===== config.mk =====
export PLATFORM = asap7
export DESIGN_NAME = port_monitor_hub
export DESIGN_NICKNAME = d
export VERILOG_FILES = /design/src/rtl/port_monitor_hub_pkg.sv /design/src/rtl/port_monitor_hub_ce_tick_gen.sv /design/src/rtl/port_monitor_hub.sv
export SDC_FILE = /design/constraint.sdc
export NUM_CORES = 1
export LEC_CHECK = 0
export CAP_MARGIN = 20
export CELL_PAD_IN_SITES_DETAIL_PLACEMENT = 0
export CELL_PAD_IN_SITES_GLOBAL_PLACEMENT = 1
export CORE_MARGIN = 1
export CORE_UTILIZATION = 52
export CORNER = TC
export CTS_CLUSTER_SIZE = 12
export DETAILED_ROUTE_END_ITERATION = 12
export DONT_BUFFER_PORTS = 1
export GPL_TIMING_DRIVEN = 0
export MAX_ROUTING_LAYER = M5
export PLACE_DENSITY = 0.82
export SLEW_MARGIN = 10
export SYNTH_ARGS = -nofsm -noshare
export SYNTH_HDL_FRONTEND = slang
export SYNTH_SLANG_ARGS = --single-unit
export TNS_END_PERCENT = 100

===== constraint.sdc =====
# times in ps, capacitances in fF
create_clock -name mclk -period 390 [get_ports mclk]
set_input_delay 19.5 -clock mclk [delete_from_list [all_inputs] [get_ports mclk]]
set_output_delay 19.5 -clock mclk [all_outputs]
set_load 1 [all_outputs]

===== src/rtl/port_monitor_hub_pkg.sv =====
// Shared constants and helpers for the port monitor hub: data/address width,
// rate control width, and configuration-check helpers.
package port_monitor_hub_pkg;

    localparam int WORD_SIZE = 16;
    localparam int RATE_BITS = 3;

    // True when n is a non-zero power of two.
    function automatic bit is_pow2(input int n);
        return (n > 0) && ((n & (n - 1)) == 0);
    endfunction

    // True when addr has all bits below log2(n) clear.
    function automatic bit is_aligned(input logic [WORD_SIZE-1:0] addr, input int n);
        return (addr & WORD_SIZE'(n - 1)) == {WORD_SIZE{1'b0}};
    endfunction

endpackage


===== src/rtl/port_monitor_hub_ce_tick_gen.sv =====
// Clock-enable generator: free-running tick accumulator or synchronised,
// edge-detected single-step button, producing a one-cycle cpu_ce pulse.
module ce_tick_gen
    import port_monitor_hub_pkg::*;
#(
    parameter int SLOWDOWN = 20
) (
    input  logic                 mclk,
    input  logic                 rst_n,
    input  logic [RATE_BITS-1:0] rate,
    input  logic                 run,
    input  logic                 step_btn,
    output logic                 cpu_ce
);

    localparam int ACC_W = SLOWDOWN + 1;

    logic [ACC_W-1:0] acc_q, acc_d;
    logic             sync1_q, sync1_d;
    logic             sync2_q, sync2_d;
    logic             btn_prev_q, btn_prev_d;
    logic             cpu_ce_q, cpu_ce_d;

    logic [ACC_W:0]   inc_s;
    logic [ACC_W:0]   sum_s;
    logic             tick_s;
    logic             step_edge_s;

    // Next-state logic: accumulator carry, button synchroniser and cpu_ce source select.
    always_comb begin
        inc_s       = {{ACC_W{1'b0}}, 1'b1} << {rate, 1'b0};
        sum_s       = {1'b0, acc_q} + inc_s;
        acc_d       = sum_s[ACC_W-1:0];
        tick_s      = sum_s[ACC_W];
        sync1_d     = step_btn;
        sync2_d     = sync1_q;
        btn_prev_d  = sync2_q;
        step_edge_s = sync2_q & ~btn_prev_q;
        // The synchroniser keeps running in both modes so switching to step
        // mode with the button already held does not fire a spurious pulse.
        if (run) begin
            cpu_ce_d = tick_s;
        end else begin
            cpu_ce_d = step_edge_s;
        end
    end

    // State registers for the accumulator, synchroniser chain and cpu_ce pulse.
    always_ff @(posedge mclk or negedge rst_n) begin
        if (!rst_n) begin
            acc_q      <= {ACC_W{1'b0}};
            sync1_q    <= 1'b0;
            sync2_q    <= 1'b0;
            btn_prev_q <= 1'b0;
            cpu_ce_q   <= 1'b0;
        end else begin
            acc_q      <= acc_d;
            sync1_q    <= sync1_d;
            sync2_q    <= sync2_d;
            btn_prev_q <= btn_prev_d;
            cpu_ce_q   <= cpu_ce_d;
        end
    end

    assign cpu_ce = cpu_ce_q;

endmodule


===== src/rtl/port_monitor_hub.sv =====
// Board-side CPU I/O block: port write latches with dirty flags, registered
// port reads, and a selectable/freezable channel for the seven-segment driver.
module port_monitor_hub
    import port_monitor_hub_pkg::*;
#(
    parameter int                   NUM_CHANNELS = 4,
    parameter logic [WORD_SIZE-1:0] BASE_ADDR    = {WORD_SIZE{1'b0}},
    parameter int                   SLOWDOWN     = 20,
    parameter int                   CH_BITS      = $clog2(NUM_CHANNELS)
) (
    input  logic                 mclk,
    input  logic                 rst_n,
    input  logic [RATE_BITS-1:0] rate,
    input  logic                 run,
    input  logic                 step_btn,
    output logic                 cpu_ce,
    input  logic [WORD_SIZE-1:0] portaddr,
    input  logic [WORD_SIZE-1:0] portval,
    input  logic                 portset,
    input  logic                 portget,
    output logic [WORD_SIZE-1:0] portrdata,
    input  logic [CH_BITS-1:0]   show_sel,
    input  logic                 hold,
    output logic [WORD_SIZE-1:0] show_val,
    output logic                 show_dirty
);

    generate
        if (!is_pow2(NUM_CHANNELS) || (NUM_CHANNELS < 2)) begin : g_bad_num_channels
            $error("port_monitor_hub: NUM_CHANNELS must be a power of two >= 2");
        end
        if (CH_BITS != $clog2(NUM_CHANNELS)) begin : g_bad_ch_bits
            $error("port_monitor_hub: CH_BITS must equal clog2(NUM_CHANNELS)");
        end
        if (!is_aligned(BASE_ADDR, NUM_CHANNELS)) begin : g_bad_base
            $error("port_monitor_hub: BASE_ADDR must be aligned to NUM_CHANNELS");
        end
    endgenerate

    logic [NUM_CHANNELS-1:0][WORD_SIZE-1:0] chan_q, chan_d;
    logic [NUM_CHANNELS-1:0]                dirty_q, dirty_d;
    logic [WORD_SIZE-1:0]                   portrdata_q, portrdata_d;
    logic [WORD_SIZE-1:0]                   show_val_q, show_val_d;
    logic                                   show_dirty_q, show_dirty_d;

    logic                                   cpu_ce_s;
    logic                                   hit_s;
    logic [CH_BITS-1:0]                     idx_s;
    logic                                   wr_s;
    logic                                   rd_s;

    ce_tick_gen #(
        .SLOWDOWN (SLOWDOWN)
    ) u_ce_tick_gen (
        .mclk     (mclk),
        .rst_n    (rst_n),
        .rate     (rate),
        .run      (run),
        .step_btn (step_btn),
        .cpu_ce   (cpu_ce_s)
    );

    // Port decode: upper address bits select the block, low bits the channel.
    always_comb begin
        hit_s = (portaddr[WORD_SIZE-1:CH_BITS] == BASE_ADDR[WORD_SIZE-1:CH_BITS]);
        idx_s = portaddr[CH_BITS-1:0];
        wr_s  = cpu_ce_s & portset & hit_s;
        rd_s  = cpu_ce_s & portget;
    end

    // Channel latches and read path; reads sample the pre-write latch contents.
    always_comb begin
        chan_d = chan_q;
        if (wr_s) begin
            chan_d[idx_s] = portval;
        end else begin
            chan_d = chan_q;
        end

        portrdata_d = portrdata_q;
        if (rd_s) begin
            if (hit_s) begin
                portrdata_d = chan_q[idx_s];
            end else begin
                portrdata_d = {WORD_SIZE{1'b0}};
            end
        end else begin
            portrdata_d = portrdata_q;
        end
    end

    // Display mux and dirty flags; a write in the same cycle outranks the display clear.
    always_comb begin
        dirty_d      = dirty_q;
        show_val_d   = show_val_q;
        show_dirty_d = show_dirty_q;
        if (!hold) begin
            show_val_d        = chan_q[show_sel];
            show_dirty_d      = dirty_q[show_sel];
            dirty_d[show_sel] = 1'b0;
        end else begin
            show_val_d   = show_val_q;
            show_dirty_d = show_dirty_q;
        end
        if (wr_s) begin
            dirty_d[idx_s] = 1'b1;
        end else begin
            dirty_d[idx_s] = dirty_d[idx_s];
        end
    end

    // Channel, dirty, read-data and display registers.
    always_ff @(posedge mclk or negedge rst_n) begin
        if (!rst_n) begin
            chan_q       <= '0;
            dirty_q      <= {NUM_CHANNELS{1'b0}};
            portrdata_q  <= {WORD_SIZE{1'b0}};
            show_val_q   <= {WORD_SIZE{1'b0}};
            show_dirty_q <= 1'b0;
        end else begin
            chan_q       <= chan_d;
            dirty_q      <= dirty_d;
            portrdata_q  <= portrdata_d;
            show_val_q   <= show_val_d;
            show_dirty_q <= show_dirty_d;
        end
    end

    assign cpu_ce     = cpu_ce_s;
    assign portrdata  = portrdata_q;
    assign show_val   = show_val_q;
    assign show_dirty = show_dirty_q;

endmodule


==> summary.md, run 1 <==
| Metric | Value |
|---|---|
| Netlist cell types | `29` |
| FF-to-FF Start | `u_ce_tick_gen.acc_q[6]$_DFF_PN0_` |
| Worst-path fanout max | `10` |
| Fmax | `3150 MHz` |
| Detailed Place HPWL | `1670 µm` |
| LEAKAGE | `113 nW` |
| Seq/Total Area, Yosys | `between 40 and 50%` |
| Post-Syn Instances | `between 700 and 800` |
| Asr flop ratio synth | `100%` |
| TritonCTS clock tree | `done` |
| PwrDens | `roughly 8500 nW/µm²` |
| VDD IR-drop max | `2.88 mV` |
| Clock input transition at the sequential cells of the worst setup and hold paths | `16 ps` |
| Hold_ws | `-2.29 ps` |
| Final Hold Fails | `8` |
| Post-synthesis cell area | `107 µm²` |
| Worst Setup Start Kind | `register` |
| M3 Track Usage GR | `between 20% and 30%` |
| Area of the multi-input gates | `49.4 µm²` |
| Port buffer count | `0` |
| Fillers | `roughly 1100` |
| Largest net degree at the start of global routing | `127` |
| Slew margin rel. | `29.3%` |
| Longest Clk Path Bufs | `2` |
| Share of cells above drive strength 1 | `41.1%` |
| Global-route wire length before repair | `approximately 3700 µm` |
| RSZ-0062 raised after global routing | `false` |
| Remaining antenna violation count after routing | `0` |
| Buffers and inverters on the worst path | `3` |
| Ant diodes | `0` |
| CP delay by family, top | `compound AO/OA/AOI/OAI gates` |
| M4 Use GR | `2.33%` |
| I/O pin total | `78` |
| Layout area overhead | `21.7%` |
| FF/Latch Area | `47.8 µm²` |
| DRT Pass-1 Iters | `4` |
| Status | `finished with violations` |
| Hold Path Class | `in -> async` |
| Drc violations | `0` |
| Overall Global Routing Usage | `roughly 14%` |
| Failing checks | `hold timing` |
| Vias per inst | `6.79` |
| Die Y | `16.3 µm` |
| Arr. time, crit path | `382 ps` |
| CTS root buffer | `BUFx4` |
| Syn avg cell area | `0.140 µm²` |
| Fin crit period | `roughly 320 ps` |
| Max-cap violations | `0` |
| Worst reg-to-reg path cell count | `9` |
| Rows | `52` |
| DR WL/cell | `2.04 µm` |
| Most Crowded Layer GR | `M2` |
| Worst skew pair latency | `84 ps` |
| Drt total wl | `2350 µm` |
| CP max stage cell | `DFFASRHQNx1` |
| CORE AREA | `around 200 µm²` |
| Via Count | `7821` |
| Cts bufs inserted | `17` |
| Cts hold-fix bufs | `120` |
| Grt M2 use | `24.2%` |
| Die span in x | `16.3 µm` |
| Final Cycle Share | `81.5%` |
| Final setup fails | `0` |
| Die area | `267 µm²` |
| Setup bufs post-CTS | `0` |
| Crit path cell chain | `BUFx2 -> INVx1 -> OR5x1 -> OA21x2 -> AO22x1 -> OA21x2 -> OAI21x1 -> AO31x2 -> BUFx2` |
| Pre-CTS WS | `roughly 66 ps` |
| R2R setup slack | `72 ps` |
| Main synth FF type | `DFFASRHQNx1` |
| Setup_tns | `0 ps` |
| Critical Path End Type | `register` |
| H-tree depth | `4` |
| Final-stage net count | `about 1100` |
| Worst Path Required | `between 400 and 500 ps` |
| Register bit total from synthesis | `126` |
| Clock sinks | `126` |
| Initial Util | `53.3%` |
| Vias in the first global route | `7301` |
| Routability cong. | `roughly 0.63` |
| Worst-Margin Slew | `226 ps` |
| Final WS setup | `72.2 ps` |
| Synthesis warning total | `1` |
| Setup CP Type | `reg -> reg` |
| Slowest stage delay, CP | `54 ps` |
| Clock Skew | `4.74 ps` |
| Slew Limit Fails | `0` |
| FF-to-FF End | `u_ce_tick_gen.cpu_ce$_DFF_PN0_` |
| Initial detailed-routing violation count | `226` |
| Grt total ovfl | `0` |
-- flip-flops by register name, summed over array words and instances (netlist names) --
signal,flops
u_ce_tick_gen.cpu_ce,1
u_ce_tick_gen.acc_q,21
portrdata,16
u_ce_tick_gen.sync1_q,1
chan_q,64
show_val,16
show_dirty,1
u_ce_tick_gen.btn_prev_d,1
u_ce_tick_gen.btn_prev_q,1
dirty_q,4
-- placed cells by master (no fill, tap or decap), drive strengths merged --
master,count
AND2,36
AND3,11
AO21,43
AO211,1
AO22,3
AO31,2
AOI21,19
BUF,200
DFFASRHQN,126
FA,1
INV,118
NAND2,103
NOR2,10
OA21,92
OA211,53
OA22,1
OA31,2
OAI21,7
OAI22,16
OR2,11
OR3,21
OR4,12
OR5,11
TIEHI,126
XNOR2,9
XOR2,13
-- metal layers --
metal  up-vias  wire length [µm]
M1        2961                 -
M2        4312               809
M3         478              1230
M4          70               240
M5           0                70
M6           0                 0
M7           -                 0
-- stage by stage --
stage	cell area, µm²	util, %	power (mW)	std cells
floorplan	113	-	0.645	888
global placement	116	57.5	0.670	992
detailed placement	116	57.5	0.675	992
CTS	130	64.6	1.11	1144
global route	130	64.9	1.14	1151
finish	130	64.9	1.11	1151
-- logic make-up after synthesis --
family | after synthesis | synth area share, %
AND/OR/NAND/NOR | 215 | 18.0
XOR/XNOR | 22 | 3.30
buffers and inverters | 159 | 9.20
AO/OA/AOI/OAI | 239 | 24.6
flip-flops | 126 | 44.6
other | 1 | 0.0408
adder cells (fa/ha/maj) | 1 | 0.191
-- cells in the mapped netlist (all sizes together) (2+ instances only) --
| cell | instances | share of area (%) |
|---|---|---|
| DFFASRHQN | 126 | 45 |
| INV | 108 | 4.4 |
| NAND2 | 103 | 8.4 |
| OA21 | 92 | 8.8 |
| OA211 | 53 | 5.8 |
| BUF | 51 | 4.8 |
| AO21 | 43 | 3.5 |
| AND2 | 36 | 2.9 |
| OR3 | 21 | 1.7 |
| AOI21 | 19 | 2.1 |
| OAI22 | 16 | 2.2 |
| XOR2 | 13 | 1.9 |
| OR4 | 12 | 1.1 |
| AND3 | 11 | 0.90 |
| OR2 | 11 | 0.90 |
| OR5 | 11 | 1.2 |
| NOR2 | 10 | 0.82 |
| XNOR2 | 9 | 1.3 |
| OAI21 | 7 | 0.76 |
| AO22 | 3 | 0.37 |
| AO31 | 2 | 0.44 |
| OA31 | 2 | 0.41 |
-- worst max path at each step --
| stage | start | endpoint | cells after the start |
|---|---|---|---|
| after global routing | u_ce_tick_gen.acc_q[6]$_DFF_PN0_ | u_ce_tick_gen.cpu_ce$_DFF_PN0_ | 9 |
| after CTS | u_ce_tick_gen.acc_q[6]$_DFF_PN0_ | u_ce_tick_gen.cpu_ce$_DFF_PN0_ | 9 |
| final | u_ce_tick_gen.acc_q[6]$_DFF_PN0_ | u_ce_tick_gen.cpu_ce$_DFF_PN0_ | 9 |
| after detailed placement | rate[2] | u_ce_tick_gen.acc_q[19]$_DFF_PN0_ | 9 |
| after global placement | rate[2] | u_ce_tick_gen.acc_q[16]$_DFF_PN0_ | 9 |
| after floorplan | rate[2] | u_ce_tick_gen.acc_q[16]$_DFF_PN0_ | 9 |
-- worst register-to-register path: stages (launching register included) --
cell and delay [ps]:
DFFASRHQNx1 54, BUFx2 34, INVx1 18, OR5x1 48, OA21x2 20, AO22x1 29, OA21x2 32, OAI21x1 23
AO31x2 25, BUFx2 17
-- where the power goes --
group          total (mW)  switching, mW  internal (mW)
Combinational       0.265          0.128          0.136
Clock               0.411          0.169          0.243
Sequential          0.433         0.0489          0.384
Total                1.11          0.346          0.763
-- layout make-up --
class | instances | share of cell area (%)
Timing Repair Buffer | 127 | 7.26
Clock inverter | 10 | 0.694
Tap cell | 104 | 2.33
Buffer | 51 | 3.94
Multi-Input combinational cell | 477 | 37.9
Tie cell | 126 | 4.23
Sequential cell | 126 | 36.7
Clock buffer | 22 | 3.35
Inverter | 108 | 3.63
(Power assumes the default switching activity.)
==> run 2: changes to the inputs <==
- clock period: 390 -> 310 ps (I/O delays scaled with it)
==> summary.md, run 2 (synthesis results as in run 1) <==
| Metric | Value |
|---|---|
| Status | `finished with violations` |
| Failing checks | `hold timing` |
| Initial Util | `53.3% (unchanged)` |
| Fillers | `1072 (+1.5%)` |
| Share of cells above drive strength 1 | `41.9% (+0.82 points)` |
| Worst-path fanout max | `10 (unchanged)` |
| CTS root buffer | `BUFx4` |
| Clock sinks | `126 (unchanged)` |
| Worst skew pair latency | `85 ps (+2 ps)` |
| Largest net degree at the start of global routing | `127 (unchanged)` |
| Wl on M2 | `805 µm (-0.49%)` |
| Slew margin rel. | `27.2% (-2.1 points)` |
| TritonCTS clock tree | `done` |
| Biggest regs | `chan_q: 64 flops, u_ce_tick_gen.acc_q: 21 flops` |
| Highest routed metal layer | `M5` |
| Max-cap violations | `0 (unchanged)` |
| LEAKAGE | `114 nW (+1.6%)` |
| Commonest non-fill, non-tap cell in the layout | `BUFx2` |
| Ant diodes | `0 (unchanged)` |
| Die Y | `16.3 µm (unchanged)` |
| Grt total ovfl | `0 (unchanged)` |
| Cts bufs inserted | `17 (unchanged)` |
| Comb power frac | `25.4% (+1.5 points)` |
| Vias per inst | `6.76 (-0.47%)` |
| PwrDens | `10800 nW/µm² (+27%)` |
| Setup CP Type | `reg -> reg` |
| Final setup fails | `0 (unchanged)` |
| Routability cong. | `0.630 (unchanged)` |
| Rows | `52 (unchanged)` |
| Slew Limit Fails | `0 (unchanged)` |
| Clock input transition at the sequential cells of the worst setup and hold paths | `16 ps (about the same)` |
| Worst-Margin Slew | `233 ps (+6.78 ps)` |
| Via Count | `7872 (+0.65%)` |
| CP max stage cell | `DFFASRHQNx1` |
| Critical Path End Type | `register` |
| Sequential share of power | `38.2% (-0.8 points)` |
| Clk pwr share | `36.4% (-0.7 points)` |
| Slowest stage delay, CP | `59 ps (+5 ps)` |
| Arr. time, crit path | `367 ps (-15 ps)` |
| Fin crit period | `301 ps (-16.6 ps)` |
| VDD IR-drop max | `3.65 mV (+27%)` |
| RSZ-0062 raised after global routing | `false` |
| Global-route wire length before repair | `3700 µm (about the same)` |
| Die area | `267 µm² (unchanged)` |
| M3 WL post-DR | `1220 µm (-0.57%)` |
| Fmax | `3320 MHz (+5.5%)` |
| Worst reg-to-reg path cell count | `8 (-1)` |
| H-tree depth | `4 (unchanged)` |
| DR WL/cell | `2.01 µm (-1.2%)` |
| Overall Global Routing Usage | `14.2% (-0.021 points)` |
| Drc violations | `0 (unchanged)` |
| FF-to-FF End | `u_ce_tick_gen.acc_q[19]$_DFF_PN0_` |
| Hold Path Class | `in -> async` |
| Pre-CTS WS | `-10.5 ps (-76.0 ps)` |
| R2R setup slack | `9 ps (-63 ps)` |
| Vias in the first global route | `7366 (+0.89%)` |
| Initial detailed-routing violation count | `231 (+2.2%)` |
| Remaining antenna violation count after routing | `0 (unchanged)` |
| Die span in x | `16.3 µm (unchanged)` |
| Worst Setup Start Kind | `register` |
| I/O pin total | `78 (unchanged)` |
| Switching pwr | `0.440 mW (+27%)` |
| Layout area overhead | `22.8%` |
| Detailed Place HPWL | `1670 µm (unchanged)` |
| Port buffer count | `0 (unchanged)` |
| Final-stage net count | `1092 (+1.2%)` |
| Final Cycle Share | `97.2% (+16 points)` |
| Fin util | `65.4% (+0.57 points)` |
| Final WS setup | `8.75 ps (-63.4 ps)` |
| Final Hold Fails | `13 (+5)` |
| CORE AREA | `201 µm² (unchanged)` |
| Worst Path Required | `376 ps (-79 ps)` |
| Routed wl M4 | `250 µm (+4.2%)` |
| DRT Pass-1 Iters | `4 (unchanged)` |
| Crit path cell chain | `BUFx6f -> INVx1 -> OR3x1 -> AO21x1 -> AO21x1 -> OA211x2 -> OR3x1 -> XOR2x2` |
| Post-DP Area | `116 µm² (unchanged)` |
| Clock Skew | `7.22 ps (+2.48 ps)` |
| Number of flip-flops under the largest register name | `64 (unchanged)` |
| Post-route cell area | `131 µm² (+0.87%)` |
| FF-to-FF Start | `u_ce_tick_gen.acc_q[6]$_DFF_PN0_` |
| Longest Clk Path Bufs | `2 (unchanged)` |
| Switching part of the total | `31.0% (-0.20 points)` |
| Most flops, register | `chan_q` |
| Hold_ws | `-5.80 ps (-3.51 ps)` |
| Int Pwr | `0.979 mW (+28%)` |
| Drt total wl | `2340 µm (about the same)` |
| Most frequent cells in the layout | `164 x BUFx2, 126 x DFFASRHQNx1, 126 x TIEHIx1` |
[run 2: changes by cell type in the layout (fill, tap and decap cells not counted), sizes merged]
cell  previous run  this run
BUF            200       213
[run 2: worst max path at each step]
stage / start / to / slack, ps / cells past startpoint
CTS: u_ce_tick_gen.acc_q[4]$_DFF_PN0_ / u_ce_tick_gen.acc_q[19]$_DFF_PN0_ / 2 / 7
global route: u_ce_tick_gen.acc_q[9]$_DFF_PN0_ / u_ce_tick_gen.acc_q[19]$_DFF_PN0_ / 2 / 6
finish: u_ce_tick_gen.acc_q[6]$_DFF_PN0_ / u_ce_tick_gen.acc_q[19]$_DFF_PN0_ / 9 / 8
floorplan: rate[2] / u_ce_tick_gen.acc_q[16]$_DFF_PN0_ / 11 / 9
detailed placement: rate[2] / u_ce_tick_gen.acc_q[19]$_DFF_PN0_ / -10 / 9
global placement: rate[2] / u_ce_tick_gen.acc_q[16]$_DFF_PN0_ / -9 / 9
[run 2: stage by stage]
step | power, mW | instances | setup TNS [ps]
6_report | 1.42 | 1164 | 0
5_1_grt | 1.46 | 1164 | 0
3_5_place_dp | 0.849 | 992 | -42.4
3_3_place_gp | 0.843 | 992 | -29.2
2_1_floorplan | 0.812 | 888 | 0
4_1_cts | 1.40 | 1158 | 0
[run 2: worst max-delay path: cells and delay by family, from the launching register on]
family                 cells  cell delay [ps]
XOR/XNOR                   1               34
flip-flops                 1               59
AND/OR/NAND/NOR            2               66
AO/OA/AOI/OAI              3               86
buffers and inverters      2               37
[run 2: final cells by class]
class | count | area, µm² | share of cell area [%]
multi-input combinational | 477 | 49.4 | 37.6
tie | 126 | 5.51 | 4.19
inverter | 108 | 4.72 | 3.59
sequential | 126 | 47.8 | 36.3
buffer | 51 | 5.21 | 3.96
clock buffer | 22 | 4.36 | 3.32
clock inverter | 10 | 0.904 | 0.688
timing repair buffer | 140 | 10.5 | 8.00
tap | 104 | 3.03 | 2.31
[run 2: power groups by stage]
stage	clock network [mW]	logic [mW]	registers, mW
6_report	0.517	0.360	0.542
5_1_grt	0.537	0.376	0.546
4_1_cts	0.521	0.341	0.543
3_5_place_dp	0	0.296	0.553
3_3_place_gp	0	0.291	0.552
2_1_floorplan	0	0.268	0.543
[run 2: timing repair]
action,in CTS,in global routing
pin swaps,0,2
hold buffers,132,1
endpoints found under the setup margin,2,2
setup buffers,2,5
hold endpoints to repair,216,1
[run 2: layer usage]
metal	global-route usage, %	vias up
M1	-	2987
M2	24.2	4311
M3	23.5	506
M4	2.66	68
M5	2.62	0
M6	-	0
M7	-	-
==> run 3: changes to the inputs <==
- ABC_AREA: unset -> 1
- CORE_UTILIZATION: 52 -> 51
- PLACE_DENSITY: 0.82 -> 0.81
==> summary.md, run 3 <==
| Metric | Value |
|---|---|
| Arr. time, crit path | `359 ps (-8 ps)` |
| Vias per inst | `6.84 (+1.2%)` |
| Pwr Total | `1.35 mW (-5.1%)` |
| Most flops, register | `chan_q` |
| Largest net degree at the start of global routing | `127 (unchanged)` |
| Biggest regs | `chan_q: 64 flops, u_ce_tick_gen.acc_q: 21 flops` |
| Main synth FF type | `DFFASRHQNx1` |
| Synthesis warning total | `1 (unchanged)` |
| Sequential share of power | `31.7% (-6.5 points)` |
| Seq/Total Area, Yosys | `44.1% (-0.51 points)` |
| Worst reg-to-reg path cell count | `11 (+3)` |
| RSZ-0062 raised after global routing | `false` |
| Drc violations | `0 (unchanged)` |
| R2R setup slack | `14 ps (+5 ps)` |
| Syn avg cell area | `0.135 µm² (-4.1%)` |
| Port buffer count | `0 (unchanged)` |
| Critical Path End Type | `register` |
| Post-synth top area share | `44.1% (-0.51 points)` |
| Grt total ovfl | `0 (unchanged)` |
| Wl on M2 | `1010 µm (+25%)` |
| CTS root buffer | `BUFx4` |
| Final setup fails | `0 (unchanged)` |
| Longest Clk Path Bufs | `2 (unchanged)` |
| Slew Limit Fails | `0 (unchanged)` |
| Commonest non-fill, non-tap cell in the layout | `INVx1` |
| DR WL/cell | `2.17 µm (+7.8%)` |
| CORE AREA | `208 µm² (+3.5%)` |
| Worst-Margin Slew | `289 ps (+56.0 ps)` |
| Int Pwr | `0.884 mW (-9.7%)` |
| Worst-path fanout max | `3 (-7)` |
| Fmax | `3380 MHz (+1.7%)` |
| H-tree depth | `4 (unchanged)` |
| Most frequent cells in the layout | `164 x INVx1, 126 x DFFASRHQNx1, 126 x TIEHIx1` |
| Initial Util | `52.1% (-1.2 points)` |
| Detailed Place HPWL | `1730 µm (+3.4%)` |
| Synth area leaders | `DFFASRHQNx1 44%, AO21x1 9.0%, NOR2x1 7.5%, INVx1 6.7%, OA21x2 4.6%` |
| Overall Global Routing Usage | `14.6% (+0.45 points)` |
| Worst Hold Path EP | `chan_q[16]$_DFFE_PN0P_` |
| Status | `completed` |
| LEAKAGE | `94.6 nW (-17%)` |
| Final Cycle Share | `95.5% (-1.7 points)` |
| Fin util | `62.2% (-3.2 points)` |
| Via Count | `7932 (+0.76%)` |
| Die area | `275 µm² (+2.8%)` |
| Remaining antenna violation count after routing | `0 (unchanged)` |
| Routed wl M4 | `262 µm (+4.8%)` |
| Register bit total from synthesis | `126 (unchanged)` |
| Worst Setup Start Kind | `register` |
| Worst skew pair latency | `84 ps (about the same)` |
| Switching part of the total | `34.3% (+3.3 points)` |
| Final Hold Fails | `0 (-13)` |
| Clock sinks | `126 (unchanged)` |
| Setup CP Type | `reg -> reg` |
| Layout area overhead | `19.4%` |
| Hold Path Class | `in -> reg` |
| Post-Syn Instances | `805 (+5.5%)` |
| FF-to-FF End | `u_ce_tick_gen.acc_q[16]$_DFF_PN0_` |
| Ant diodes | `0 (unchanged)` |
| Fin crit period | `296 ps (-5.15 ps)` |
| Finished Layout Cells | `1159 (-0.43%)` |
| CP startpoint | `u_ce_tick_gen.acc_q[0]$_DFF_PN0_` |
| Cell taking the most area after synthesis | `DFFASRHQNx1` |
| Clk pwr share | `39.9% (+3.5 points)` |
| Switching pwr | `0.462 mW (+5.1%)` |
| Worst hold stages | `5` |
| Die span in x | `16.6 µm (+1.4%)` |
| Share of cells above drive strength 1 | `27.4% (-14 points)` |
| Final-stage net count | `1085 (-0.64%)` |
| Placed insts | `1036 (+4.4%)` |
| Max-cap violations | `0 (unchanged)` |
| I/O pin total | `78 (unchanged)` |
| Asr flop ratio synth | `100% (unchanged)` |
| Hold path startpoint | `portset` |
| Routability cong. | `0.633 (+0.46%)` |
| Worst Path Required | `373 ps (-3 ps)` |
| Comb power frac | `28.4% (+3.0 points)` |
| Netlist cell types | `38 (+31%)` |
| Most common cell in the synthesized netlist | `INVx1` |
| Global-route wire length before repair | `3900 µm (+5.4%)` |
| Vias in the first global route | `7287 (-1.1%)` |
| Clock input transition at the sequential cells of the worst setup and hold paths | `15 ps (about the same)` |
| Commonest cells post-synth | `167 x INVx1, 126 x DFFASRHQNx1, 112 x AO21x1` |
| TritonCTS clock tree | `done` |
| PwrDens | `10400 nW/µm² (-3.6%)` |
| Cts bufs inserted | `17 (unchanged)` |
| Die Y | `16.6 µm (+1.4%)` |
| Rows | `53 (+1.9%)` |
| FF-to-FF Start | `u_ce_tick_gen.acc_q[0]$_DFF_PN0_` |
| Number of flip-flops under the largest register name | `64 (unchanged)` |
| Drt total wl | `2520 µm (+7.3%)` |
| M3 WL post-DR | `1190 µm (-2.4%)` |
| Slew margin rel. | `9.72% (-17 points)` |
| VDD IR-drop max | `4.20 mV (+15%)` |
| Clock Skew | `5.22 ps (-2.01 ps)` |
| Post-synthesis cell area | `108 µm² (+1.2%)` |
| Initial detailed-routing violation count | `165 (-29%)` |
| DRT Pass-1 Iters | `5 (+1)` |
[run 3: cell count changes in the layout (fill, tap and decap cells not counted), moves of 44 or more]
| cell | change |
|---|---|
| AO21x1 | +69 |
| BUFx2 | -44 |
| INVx1 | +56 |
| NAND2x1 | -63 |
| NOR2x1 | +83 |
| OA211x2 | -44 |
[run 3: routing by layer]
metal	vias up	share of wire (%)	global-route usage, %
M7	-	0	-
M3	547	47	21.5
M2	4421	40	28.8
M1	2907	-	-
M4	57	10	2.81
M5	0	2.1	2.14
M6	0	0	-
[run 3: kinds of logic (layout without fill, tap and decap cells)]
group | count (synthesis) | count (layout) | synth area share, %
buffers and inverters | 212 | 335 | 10.1
adders and majority gates | 1 | 1 | 0.188
AOI/OAI and AO/OA | 257 | 257 | 25.3
and+or+nand+nor | 190 | 190 | 17.6
other | 1 | 126 | 0.0404
xor gates and xnor gates | 18 | 18 | 2.69
DFF | 126 | 126 | 44.1
[run 3: worst max path at each step]
stage                                   endpoint  slack, ps  cells past startpoint
5_1_grt        u_ce_tick_gen.acc_q[16]$_DFF_PN0_        0.1                     11
4_1_cts        u_ce_tick_gen.acc_q[11]$_DFF_PN0_          2                     11
3_3_place_gp   u_ce_tick_gen.acc_q[16]$_DFF_PN0_        -17                     13
2_1_floorplan  u_ce_tick_gen.acc_q[16]$_DFF_PN0_          6                     11
3_5_place_dp   u_ce_tick_gen.acc_q[16]$_DFF_PN0_        -22                     13
6_report       u_ce_tick_gen.acc_q[16]$_DFF_PN0_         14                     11
[run 3: critical path, cell delays in order, from the launching register on]
cell	delay, ps
DFFASRHQNx1	58
INVx2	11
NAND3x1	18
INVx1	15
FAx1	31
NOR2x1	20
NAND2x1	16
NOR2x1	14
NOR2x1	23
OAI21x1	21
NAND2x1	22
XOR2x1	23
[run 3: per-stage QoR]
stage,worst slack [ps],hold slack (ps),TNS [ps],area [µm²]
6_report,13.9,2.89,0,129
5_1_grt,0.116,0.154,0,129
4_1_cts,1.52,1.11,0,129
3_5_place_dp,-22.4,-2.20,-40.3,117
3_3_place_gp,-16.6,-1.99,-26.4,117
2_1_floorplan,6.45,-5.66,0,114
[run 3: power groups by stage]
stage / Clock (mW) / Sequential (mW) / Combinational (mW)
6_report: 0.537 / 0.427 / 0.382
5_1_grt: 0.557 / 0.429 / 0.402
4_1_cts: 0.541 / 0.426 / 0.379
3_5_place_dp: 0 / 0.433 / 0.344
3_3_place_gp: 0 / 0.432 / 0.341
2_1_floorplan: 0 / 0.428 / 0.315
[run 3: final cells by class]
cell class	count	area, µm²
buffer	39	3.24
clock buffer	30	5.35
clock inverter	2	0.146
fill	1143	78.5
inverter	173	7.74
multi-input combinational	466	49.6
sequential	126	47.8
tap	106	3.09
tie	126	5.51
timing repair buffer	91	6.91
[run 3: repair_timing]
action | in CTS | in global routing
endpoints found under the hold margin | 223 | 9
setup buffers | 4 | 1
hold buffers | 85 | 1
setup endpoints to repair | 3 | 25
pin swaps | 4 | 7
